## config.mk

```make
export PLATFORM = asap7
export DESIGN_NAME = karatsuba_div_32
export DESIGN_NICKNAME = d
export VERILOG_FILES = /design/src/rtl/karatsuba_div_32.sv
export SDC_FILE = /design/constraint.sdc
export NUM_CORES = 1
export LEC_CHECK = 0
export ABC_CLOCK_PERIOD_IN_PS = 770
export BUFFER_PORTS_ARGS = -buffer_cell BUFx2_ASAP7_75t_R
export CAP_MARGIN = 40
export CELL_PAD_IN_SITES_DETAIL_PLACEMENT = 1
export CELL_PAD_IN_SITES_GLOBAL_PLACEMENT = 1
export CORE_MARGIN = 2
export CORE_UTILIZATION = 52
export CORNER = BC
export CTS_BUF_LIST = BUFx4_ASAP7_75t_R BUFx8_ASAP7_75t_R
export DETAILED_ROUTE_END_ITERATION = 10
export PLACE_DENSITY = 0.95
export SLEW_MARGIN = 5
export SYNTH_ARGS = -nofsm -noshare
export SYNTH_HDL_FRONTEND = slang
export SYNTH_SLANG_ARGS = --single-unit
export TNS_END_PERCENT = 20
```

## constraint.sdc

```tcl
# times in ps, capacitances in fF
create_clock -name clk -period 770 [get_ports clk]
set_input_delay 115.5 -clock clk [delete_from_list [all_inputs] [get_ports clk]]
set_output_delay 115.5 -clock clk [all_outputs]
set_load 3 [all_outputs]
```

## src/rtl/karatsuba_div_32.sv

```systemverilog
`default_nettype none
// ============================================================================
// Module      : karatsuba_div_32
// Description : Sequential restoring divider, n-bit dividend by m-bit divisor,
//               one quotient bit per clock. Define KDIV_FAST_EXIT_EN to
//               finish in one cycle when B == 0 or A < B.
// Revision    : 1.0 - initial release
// ============================================================================
module karatsuba_div_32 #(
    parameter int m = 16,
    parameter int n = 32
) (
    input  logic         clk,
    input  logic         rst,
    input  logic         start,
    input  logic [n-1:0] A,
    input  logic [m-1:0] B,
    output logic [n-1:0] Q,
    output logic [m-1:0] R,
    output logic         busy,
    output logic         done,
    output logic         div0
);

    localparam int                 c_CNT_W = (n > 1) ? $clog2(n) : 1;
    localparam logic [c_CNT_W-1:0] c_LAST  = c_CNT_W'(n - 1);

    typedef enum logic [1:0] {
        IDLE = 2'd0,
        RUN  = 2'd1,
        DONE = 2'd2
    } state_t;

    state_t               r_state;
    state_t               w_next_state;

    // r_dvd holds the dividend and is progressively replaced by quotient bits
    logic [n-1:0]         r_dvd;
    logic [m-1:0]         r_dvs;
    logic [m:0]           r_rem;
    logic [c_CNT_W-1:0]   r_cnt;

    logic [m:0]           w_shift;
    logic [m:0]           w_diff;
    logic                 w_ge;
    logic [m:0]           w_rem_next;
    logic [n-1:0]         w_quo_next;
    logic                 w_accept;
    logic                 w_last;
    logic                 w_fast;
    logic                 w_finish;
    logic                 w_dvs_zero;
    logic                 w_unused;

    assign w_shift    = {r_rem[m-1:0], r_dvd[n-1]};
    assign w_ge       = (w_shift >= {1'b0, r_dvs});
    assign w_diff     = w_shift - {1'b0, r_dvs};
    assign w_rem_next = w_ge ? w_diff : w_shift;
    assign w_quo_next = {r_dvd[n-2:0], w_ge};
    assign w_dvs_zero = (r_dvs == '0);

    // The top remainder bit is always clear after a restoring step
    assign w_unused   = r_rem[m];

    assign w_accept = start && ((r_state == IDLE) || (r_state == DONE));
    assign w_last   = (r_state == RUN) && (r_cnt == c_LAST);

`ifdef KDIV_FAST_EXIT_EN
    assign w_fast = (r_state == RUN) && (r_cnt == '0) &&
                    (w_dvs_zero || (r_dvd < n'(r_dvs)));
`else
    assign w_fast = 1'b0;
`endif

    assign w_finish = w_last || w_fast;

    always_ff @(posedge clk or posedge rst) begin
        if (rst) begin
            r_state <= IDLE;
        end else begin
            r_state <= w_next_state;
        end
    end

    always_comb begin
        w_next_state = r_state;
        case (r_state)
            IDLE:    if (start) w_next_state = RUN;
            RUN:     if (w_finish) w_next_state = DONE;
            DONE:    w_next_state = start ? RUN : IDLE;
            default: w_next_state = IDLE;
        endcase
    end

    always_ff @(posedge clk or posedge rst) begin
        if (rst) begin
            r_dvd <= '0;
            r_dvs <= '0;
            r_rem <= '0;
            r_cnt <= '0;
            Q     <= '0;
            R     <= '0;
            busy  <= 1'b0;
            done  <= 1'b0;
            div0  <= 1'b0;
        end else if (w_accept) begin
            r_dvd <= A;
            r_dvs <= B;
            r_rem <= '0;
            r_cnt <= '0;
            busy  <= 1'b1;
            done  <= 1'b0;
        end else if (r_state == RUN) begin
            r_dvd <= w_quo_next;
            r_rem <= w_rem_next;
            r_cnt <= r_cnt + c_CNT_W'(1);
            if (w_finish) begin
                busy <= 1'b0;
                done <= 1'b1;
                div0 <= w_dvs_zero;
                if (w_fast) begin
                    // Early exit: quotient is all ones for B == 0, else zero
                    Q <= w_dvs_zero ? '1 : '0;
                    R <= r_dvd[m-1:0];
                end else begin
                    Q <= w_quo_next;
                    R <= w_rem_next[m-1:0];
                end
            end
        end else begin
            done <= 1'b0;
        end
    end

endmodule
`default_nettype wire

```

==> results of run 1 <==
==> per-layer routing <==
metal / track usage, % / vias up
M6: 0 / 0
M1: - / 2533
M7: 0 / -
M4: 2.754 / 92
M3: 20.66 / 632
M2: 21.22 / 4142
M5: 3.237 / 0
==> worst max-delay path by stage <==
| stage | cells past startpoint | startpoint | end | slack, ps |
|---|---|---|---|---|
| after global placement | 5 | r_cnt[2] | div0 | 398 |
| after floorplan | 1 | rst | Q[0] | 428 |
| after CTS | 6 | r_cnt[2] | R[2] | 412 |
| after detailed placement | 6 | r_cnt[2] | R[2] | 416 |
| after global routing | 6 | r_cnt[2] | R[2] | 394 |
| final | 5 | r_cnt[0] | R[1] | 402 |
==> layout make-up <==
cell class	instances	area (um^2)	area share (%)
clock buffers	17	2.901	2.479
repair buffers	109	8.879	7.587
flip-flops and latches	122	46.25	39.52
inverters	91	4.039	3.451
multi-input cells	401	44.67	38.17
well taps	100	2.916	2.492
clock inverters	15	2.041	1.744
tie cells	122	5.336	4.560
==> where the power goes <==
part | switching (uW) | internal (uW) | leakage, uW
combinational | 506 | 493 | 0.0390
sequential | 116 | 414 | 0.0138
clock | 114 | 111 | 0.00359
==> state kept, by name, summed over array words and instances, names as in the netlist <==
| register | count |
|---|---|
| busy | 1 |
| Q | 32 |
| r_dvs | 16 |
| r_state | 2 |
| r_cnt | 5 |
| done | 1 |
| R | 16 |
| r_rem | 16 |
| div0 | 1 |
| r_dvd | 32 |
==> per-stage QoR <==
step           util [%]  hold WS [ps]
6_report          63.45         39.57
3_3_place_gp      60.05         39.00
3_5_place_dp      60.77         39.39
5_1_grt           63.45         40.59
2_1_floorplan         -         37.24
4_1_cts           63.45         39.43
==> cells in the final DEF (no fill, tap or decap), types with 4 or more instances in the layout <==
master	instances
DFFASRHQNx1	122
TIEHIx1	122
BUFx2	101
INVx1	88
OA21x2	58
NAND2x1	39
NOR2x1	36
AO221x1	32
AND2x2	29
OR3x1	29
XNOR2x2	27
AO21x1	26
AND3x1	18
BUFx8	16
AOI21x1	12
OR2x2	11
AO32x1	10
OA211x2	10
AO22x1	7
AO211x2	6
AND4x1	6
AOI211x1	5
OAI21x1	5
AO31x2	5
OAI22x1	5
INVx2	4
OR4x1	4
INVx5	4
INVx4	4
==> kinds of logic (layout without fill, tap and decap cells) <==
kind of cell,count (synthesis),after routing,share of synthesized area [%]
buf+inv,130,232,7.337
compound gates,185,185,23.23
other cells,1,122,0.04456
simple gates,183,183,16.92
fa+ha+maj,4,4,0.6089
xor+xnor,29,29,4.753
flops,122,122,47.11
==> impl_results.md, run 1 <==
- Worst reg2reg path startpoint: r_cnt[0]
- Postcts setup bufs: 0
- IO buf count: ~100
- Initial core utilization: between 50% and 60%
- # DRC: 0
- Die Ht: 17.74 um
- Synth async-reset ratio: 100.0%
- Final WL: 2.605 mm
- M3 wire length: 1.334 mm
- Initial drt markers: approximately 250
- Clock Sinks: about 120
- Die footprint: ~310 um^2
- Hold worst-path end: R[12]
- Netlist cell types: 45
- Rows: 50
- Fmax: 2719 MHz
- Die W: 17.74 um
- Worst-path clk slew: about 13 ps
- TNS Setup: 0 ps
- Via-to-Cell Ratio: ~7.6
- CP max-delay cell: OR5x1
- Fin. Hold Viols: 0
- Count leader, synth: DFFASRHQNx1
- Setup CP Type: reg2reg
- Final #Nets: 916
- Number of top-level pins: between 100 and 150
- Leak: 0.05641 uW
- Share of cells above drive strength 1: 34.55%
- Clock Latency Late Sink: 63 ps
- Finished Cell Area: roughly 120 um^2
- Max Slew Vio Count: 0
- Wire length on M2: 882 um
- Worst setup margin: 402.2 ps
- Clock Path Buffers: 2
- Worst hold path depth: 1
- Total GRT Usage: under 10%
- CTS tree: built
- Vias: 7399
- CP required: 813 ps
- Finished Layout Cells: 977
- Global-route wire length before repair: 3.975 mm
- Post-CTS Resized: 0
- CP Capture Type: flop
- M4 routed WL: roughly 290 um
- VDD IR max: 0.003249 V
- # setup viols final: 0
- Post-Syn Area: 98.17 um^2
- Number of global-route vias before repair: 6923
- Status: finished, final reports clean
- Period utilisation layout: 47.76%
- Slowest cell delay on critical path: 79 ps
- Delay-heaviest family, CP: simple AND/OR/NAND/NOR gates
- Total power: 1754 uW
- Antenna viol nets, final: 0
- Area Overhead vs Synth: 19.22%
- Worst slew pin tran: 137.1 ps
- # diodes: 0
- Placed Instance Area: roughly 110 um^2
- Syn Area/Cell: around 0.15 um^2
- FF-to-FF End: R[1]
- Post-DP HPWL: 1.735 mm
- Synth area leader: DFFASRHQNx1
- Avg WL per Cell: 2.666 um
- YS warnings: 1
- RSZ-0062 raised after global routing: no
- CP Max Fanout: 34
- Slew headroom: between 50% and 60%
- Place WS: 416.4 ps
- Hold_buf cts: 0
- #FFs+latches synth: 122
- Cell area power density: 14980 mW/mm^2
- Syn Inst Count: 654
- CP Cell Sequence: OR5x1, OR2x2, INVx2, BUFx16f, OA211x2
- Post-synth top area share: a little under half
- Crit path DAT: 411 ps
- Clock skew: around 8 ps
- Pre-antenna DRT Iters: 4
- Fillers: 1316
- H-tree depth: 4
- CORE AREA: 184.4 um^2
- Hold Crit Class: reg2reg
- Sequential share of the synthesized area: 47.11%
- Worst R2R Setup Slack: just over 400 ps
- Max Used Layer: M5
- Largest net degree at the start of global routing: 55
- Reg2reg path depth: 5
- Root buffer cell: BUFx4
- Cells after DPL: 945
- GPL Wtd Cong: 0.6198
- Top cells by count, synth: DFFASRHQNx1 (122), INVx1 (90), OA21x2 (58)
- Main synth FF type: DFFASRHQNx1
- Hold_sp: R[12]
- Ranking of synthesized cells by area: DFFASRHQNx1 (47%), OA21x2 (6.0%), AO221x1 (4.8%)
- Final min period: 367.8 ps
- Critical path buffer and inverter count: 2
- Num CTS Buffers: 17
- Max-cap viol count: 0
- Startpoint Class: flop
- Overflow after GRT: 0
(Power assumes the default switching activity.)
==> run 2, diff against run 1 <==
--- a/config.mk
+++ b/config.mk
@@ -5,17 +5,18 @@
 export SDC_FILE = /design/constraint.sdc
 export NUM_CORES = 1
 export LEC_CHECK = 0
-export ABC_CLOCK_PERIOD_IN_PS = 770
+export ABC_AREA = 1
+export ABC_CLOCK_PERIOD_IN_PS = 335
 export BUFFER_PORTS_ARGS = -buffer_cell BUFx2_ASAP7_75t_R
 export CAP_MARGIN = 40
 export CELL_PAD_IN_SITES_DETAIL_PLACEMENT = 1
 export CELL_PAD_IN_SITES_GLOBAL_PLACEMENT = 1
 export CORE_MARGIN = 2
-export CORE_UTILIZATION = 52
+export CORE_UTILIZATION = 44
 export CORNER = BC
 export CTS_BUF_LIST = BUFx4_ASAP7_75t_R BUFx8_ASAP7_75t_R
 export DETAILED_ROUTE_END_ITERATION = 10
-export PLACE_DENSITY = 0.95
+export PLACE_DENSITY = 0.9
 export SLEW_MARGIN = 5
 export SYNTH_ARGS = -nofsm -noshare
 export SYNTH_HDL_FRONTEND = slang
==> constraint.sdc (replaced) <==
# times in ps, capacitances in fF
create_clock -name clk -period 335 [get_ports clk]
set_input_delay 50.25 -clock clk [delete_from_list [all_inputs] [get_ports clk]]
set_output_delay 50.25 -clock clk [all_outputs]
set_load 3 [all_outputs]
==> impl_results.md, run 2 <==
- Status: finished, final reports clean
- Syn Area/Cell: 0.1381 um^2
- Rows: 56
- # diodes: 0
- Startpoint Class: flop
- Finished Cell Area: 124.9 um^2
- Clock Latency Late Sink: 59 ps
- Compound-gate portion of the synthesized area: about a fifth
- Slew headroom: a little under three fifths
- CTS tree: built
- Clock Path Buffers: 2
- Largest net degree at the start of global routing: 43
- Vias: 7560
- Post-synthesis simple-gate area fraction: 20.30%
- TNS Setup: 0 ps
- Fmax: between 3000 and 4000 MHz
- Commonest non-fill, non-tap cell in the layout: INVx1
- CORE AREA: approximately 230 um^2
- Worst slew pin tran: 142.6 ps
- Largest family of logic cells by synthesized area: compound AO/OA/AOI/OAI gates
- Initial core utilization: 45.53%
- Ranking of synthesized cells by area: DFFASRHQNx1 (43%), NOR2x1 (6.6%), OAI21x1 (6.6%)
- Final min period: 281.0 ps
- Synth async-reset ratio: 100.0%
- Global-route wire length before repair: 3.915 mm
- Via-to-Cell Ratio: just under 7
- IO buf count: 101
- Sequential share of the synthesized area: 43.50%
- Avg WL per Cell: 2.281 um
- YS warnings: 1
- Final WL: 2.518 mm
- Cells after DPL: 1071
- VDD IR max: between 0.008 and 0.009 V
- Root buffer cell: BUFx4
- Num CTS Buffers: 17
- Post-synthesis adder-cell area fraction: 0.1920%
- Max-cap viol count: 0
- Overflow after GRT: 0
- Area Overhead vs Synth: 17.51%
- Post-synth top area share: between 40% and 50%
- Fin. Hold Viols: 0
- Fillers: 1640
- XOR/XNOR Fraction of Synth Area: 5.540%
- GPL Wtd Cong: 0.5886
- Post-DP HPWL: 1.838 mm
- Number of global-route vias before repair: approximately 7.2k
- Finished Layout Cells: 1104
- CP required: 377 ps
- Largest regs: Q x32, r_dvd x32
- Main synth FF type: DFFASRHQNx1
- Cell area power density: roughly 34000 mW/mm^2
- CP Max Fanout: 12
- Total GRT Usage: 7.963%
- Post-Syn Area: 106.3 um^2
- H-tree depth: 4
- Commonest non-fill, non-tap cells in the layout: INVx1 (137), DFFASRHQNx1 (122), TIEHIx1 (122), BUFx2 (102), NOR2x1 (80)
- Crit path DAT: 323 ps
- CP Capture Type: flop
- Netlist cell types: 32
- Clock Sinks: between 100 and 150
- Syn Inst Count: 770
- Antenna viol nets, final: 0
- Final #Nets: 1031
- Clock skew: 4.788 ps
- Pre-antenna DRT Iters: 4
- Setup CP Type: reg2reg
- # setup viols final: 0
- Worst-path clk slew: 13 ps
- Die W: between 15 and 20 um
- RSZ-0062 raised after global routing: no
- Period utilisation layout: a little over four fifths
- Max Slew Vio Count: 0
- #FFs+latches synth: 122
- Initial drt markers: roughly 280
- Top cells by count, synth: INVx1 (138), DFFASRHQNx1 (122), NOR2x1 (80)
- # DRC: 0
- Hold Crit Class: in2async
- Synth area leader: DFFASRHQNx1
- Die footprint: about 380 um^2
- Leak: 0.06305 uW
- Placed Instance Area: 119.9 um^2
- Number of top-level pins: 102
- Count leader, synth: INVx1
- Share of cells above drive strength 1: between 20% and 30%
- Die Ht: 19.54 um
- Postcts setup bufs: 0
==> run 2: changes by cell type after synthesis, sizes merged, moves of 11 or more <==
cell / delta
AND3: +20
INV: +49
AO221: -13
AND2: -23
AO21: +42
OAI21: +55
OR2: -12
OR3: -32
XOR2: +18
XNOR2: -11
AOI21: +21
OA21: -57
NAND2: +35
NOR2: +51
==> run 2: final timing paths <==
check                           slack (ps)       from  cells past startpoint       end
worst max-delay path                    54   r_rem[8]                     10  r_rem[3]
worst min-delay path                     2        rst                      2     Q[18]
worst max register to register          54   r_rem[8]                     10  r_rem[3]
worst min register to register          46  r_dvd[16]                      2     Q[17]
max in group asynchronous              233        rst                      4  r_rem[1]
min in group clk                         5       B[0]                      2  r_dvs[0]
==> run 2: metal layers <==
metal  global-route usage (%)  share of wire [%]  vias to the layer above  wire, um
M7                          0                  0                        -         0
M6                          0                  0                        0         0
M5                      2.756                4.6                        0       115
M4                      2.240                8.9                       90       225
M3                      16.37                 50                      474      1254
M2                      17.43                 37                     4250       923
M1                          -                  -                     2746         -
==> run 2: timing repair <==
item | in CTS | in global routing
resized for setup | 0 | 0
hold buffers | 0 | 1
endpoints found under the hold margin | 0 | 1
==> run 2: per-stage QoR <==
step	hold WS, ps	total power [uW]	util, %	setup WS [ps]
final	2.118	4191	53.50	53.98
after global routing	0.2231	4339	53.50	44.49
after CTS	2.290	4197	53.47	59.41
after detailed placement	46.74	3662	51.35	63.50
after global placement	45.65	3622	51.22	68.18
after floorplan	45.27	3431	-	58.36
==> run 2: cell families (layout without fill, tap and decap cells) <==
logic type      Yosys count  after routing
fa+ha+maj                 1              1
simple gates            221            221
buf+inv                 188            289
flops                   122            122
compound gates          201            201
xor+xnor                 36             36
other cells               1            122
==> run 2: final cells by class <==
| class | count | area [um^2] | share of cell area [%] |
|---|---|---|---|
| Inverter | 140 | 6.240 | 4.995 |
| Multi-Input combinational cell | 459 | 49.69 | 39.77 |
| Timing Repair Buffer | 117 | 9.215 | 7.375 |
| Clock buffer | 17 | 2.901 | 2.322 |
| Tie cell | 122 | 5.336 | 4.271 |
| Sequential cell | 122 | 46.25 | 37.02 |
| Clock inverter | 15 | 2.041 | 1.634 |
| Tap cell | 112 | 3.266 | 2.614 |
==> run 2: worst max-delay path: stages, from the launching register on <==
cell	delay, ps
DFFASRHQNx1	63
XNOR2x1	32
NAND2x2	17
NOR2x2	15
NAND2x2	12
NOR3x2	28
NOR2x2	16
BUFx3	30
NAND2x1	18
OAI21x1	14
OAI21x1	11
==> run 2: report_power, final <==
| group | leakage (uW) | internal [uW] | switching, uW |
|---|---|---|---|
| Combinational | 0.0452 | 1060 | 1530 |
| Clock | 0.00359 | 255 | 264 |
| Sequential | 0.0143 | 858 | 223 |
==> run 3, diff against run 2 <==
--- a/config.mk
+++ b/config.mk
@@ -6,17 +6,17 @@
 export NUM_CORES = 1
 export LEC_CHECK = 0
 export ABC_AREA = 1
-export ABC_CLOCK_PERIOD_IN_PS = 335
+export ABC_CLOCK_PERIOD_IN_PS = 280
 export BUFFER_PORTS_ARGS = -buffer_cell BUFx2_ASAP7_75t_R
 export CAP_MARGIN = 40
 export CELL_PAD_IN_SITES_DETAIL_PLACEMENT = 1
 export CELL_PAD_IN_SITES_GLOBAL_PLACEMENT = 1
 export CORE_MARGIN = 2
-export CORE_UTILIZATION = 44
+export CORE_UTILIZATION = 48
 export CORNER = BC
 export CTS_BUF_LIST = BUFx4_ASAP7_75t_R BUFx8_ASAP7_75t_R
 export DETAILED_ROUTE_END_ITERATION = 10
-export PLACE_DENSITY = 0.9
+export PLACE_DENSITY = 0.93
 export SLEW_MARGIN = 5
 export SYNTH_ARGS = -nofsm -noshare
 export SYNTH_HDL_FRONTEND = slang
==> constraint.sdc (replaced) <==
# times in ps, capacitances in fF
create_clock -name clk -period 280 [get_ports clk]
set_input_delay 42 -clock clk [delete_from_list [all_inputs] [get_ports clk]]
set_output_delay 42 -clock clk [all_outputs]
set_load 3 [all_outputs]
==> impl_results.md, run 3 (synthesized netlist as in run 2, its figures left out) <==
- Status: finished, final reports clean
- Via-to-Cell Ratio: 6.978
- Final WL: 2.795 mm
- Commonest non-fill, non-tap cells in the layout: INVx1 (137), DFFASRHQNx1 (122), TIEHIx1 (122), BUFx2 (108), NOR2x1 (80)
- Vias: 7815
- GPL Wtd Cong: 0.5962
- Global-route wire length before repair: 4.263 mm
- TNS Setup: 0 ps
- Antenna viol nets, final: 0
- IO buf count: just over 100
- CORE AREA: ~220 um^2
- Clock share of power: 12.3%
- Net switching power: 2493 uW
- Max Slew Vio Count: 0
- CP Cell Sequence: XNOR2x1, NAND2x2, NOR2x2, NAND2x2, OAI21x1, NOR2x2, BUFx3, INVx6, AOI21x1, OAI21x1
- Hold Slack: 3.336 ps
- Area Overhead vs Synth: 18.82%
- Die Ht: about 19 um
- Final #Nets: roughly 1.1k
- Number of top-level pins: roughly 100
- Clock Path Buffers: 2
- Slowest cell delay on critical path: 62 ps
- Clock Sinks: 122
- Worst slew pin tran: 153.9 ps
- Post-CTS Resized: 0
- Wire length on M2: 917 um
- Worst-path clk slew: 14 ps
- M4 routed WL: 309 um
- Total GRT Usage: about a tenth
- Period utilisation layout: a little over nine tenths
- Cells after DPL: 1081
- H-tree depth: 4
- Sw frac: 48.51%
- Startpoint Class: flop
- Share of cells above drive strength 1: 22.83%
- # diodes: 0
- Die footprint: 356.5 um^2
- Pre-antenna DRT Iters: 4
- CP max-delay cell: DFFASRHQNx1
- Slew headroom: slightly above 50%
- Initial drt markers: 226
- CP Max Fanout: 7
- # DRC: 0
- Max-cap viol count: 0
- Sequential share of power: 24.6%
- Initial core utilization: between 40 and 50%
- Post-DP HPWL: about 2 mm
- CTS tree: built
- Fmax: approximately 3800 MHz
- Clock skew: 4.169 ps
- Fin. Hold Viols: 0
- Setup CP Type: reg2reg
- Rows: 54
- Final min period: 264.3 ps
- RSZ-0062 raised after global routing: no
- Overflow after GRT: 0
- Internal power: 2646 uW
- Number of global-route vias before repair: approximately 7.5k
- VDD IR max: 0.01134 V
- # setup viols final: 0
- Cell area power density: 40680 mW/mm^2
- Finished Layout Cells: 1120
- Commonest non-fill, non-tap cell in the layout: INVx1
- CP Capture Type: flop
- Clock Latency Late Sink: 60 ps
- M3 wire length: between 1 and 1.5 mm
- Leak: ~0.064 uW
- Num CTS Buffers: 17
- Crit path DAT: 306 ps
- Largest net degree at the start of global routing: 47
- CP required: 322 ps
- Hold Crit Class: in2reg
- Largest regs: Q x32, r_dvd x32
- Die W: roughly 19 um
- Avg WL per Cell: 2.496 um
- Root buffer cell: BUFx4
- Logic pwr share: between 60% and 70%
run 3: metal layers:
| layer | part of all wire (%) | vias up | track usage (%) |
|---|---|---|---|
| M2 | 33 | 4308 | 19.28 |
| M4 | 11 | 95 | 3.154 |
| M6 | 0 | 0 | 0 |
| M1 | - | 2791 | - |
| M5 | 4.1 | 0 | 2.886 |
| M7 | 0 | - | 0 |
| M3 | 52 | 621 | 20.38 |
run 3: final cells by class:
cell class / count / area [um^2]
fillers: 1539 / 89.40
multi-input cells: 459 / 49.69
flip-flops and latches: 122 / 46.25
repair buffers: 137 / 10.64
inverters: 140 / 6.240
tie cells: 122 / 5.336
well taps: 108 / 3.149
clock buffers: 18 / 3.003
clock inverters: 14 / 2.012
run 3: final timing paths:
check | start | endpoint | slack, ps | cells after the start
setup / recovery | r_rem[9] | r_rem[11] | 16 | 10
hold / removal | B[7] | r_dvs[7] | 3 | 3
setup reg to reg | r_rem[9] | r_rem[11] | 16 | 10
hold reg to reg | r_dvd[22] | Q[23] | 47 | 2
max in group asynchronous | rst | r_dvd[5] | 186 | 4
min in group asynchronous | rst | r_dvd[0] | 7 | 3
run 3: critical path: cells and delay by family, from the launching register on:
kind / cells / cell delay [ps]
flip-flops: 1 / 62
XOR/XNOR: 1 / 32
AND/OR/NAND/NOR: 4 / 64
buffers and inverters: 2 / 42
AO/OA/AOI/OAI: 3 / 42
run 3: power by group through the flow:
stage | Clock (uW) | Combinational [uW] | Sequential (uW)
after global placement | 0 | 3130 | 1260
after floorplan | 0 | 2910 | 1200
after CTS | 629 | 3220 | 1260
after detailed placement | 0 | 3180 | 1270
final | 632 | 3240 | 1270
after global routing | 656 | 3370 | 1280
run 3: stage by stage:
stage / setup WS [ps] / total power (uW) / utilization [%] / instance area (um^2)
final: 15.71 / 5139 / 58.56 / 126.3
after global routing: 7.687 / 5300 / 58.56 / 126.3
after CTS: 17.66 / 5115 / 58.42 / 126.0
after detailed placement: 19.17 / 4457 / 55.99 / 120.8
after global placement: 24.91 / 4389 / 55.99 / 120.8
after floorplan: 11.61 / 4104 / - / 111.6
run 3: repair_timing:
item                                   4_1_cts  5_1_grt
hold buffers                                 3        4
endpoints found under the hold margin        3        6
setup buffers                                0        0
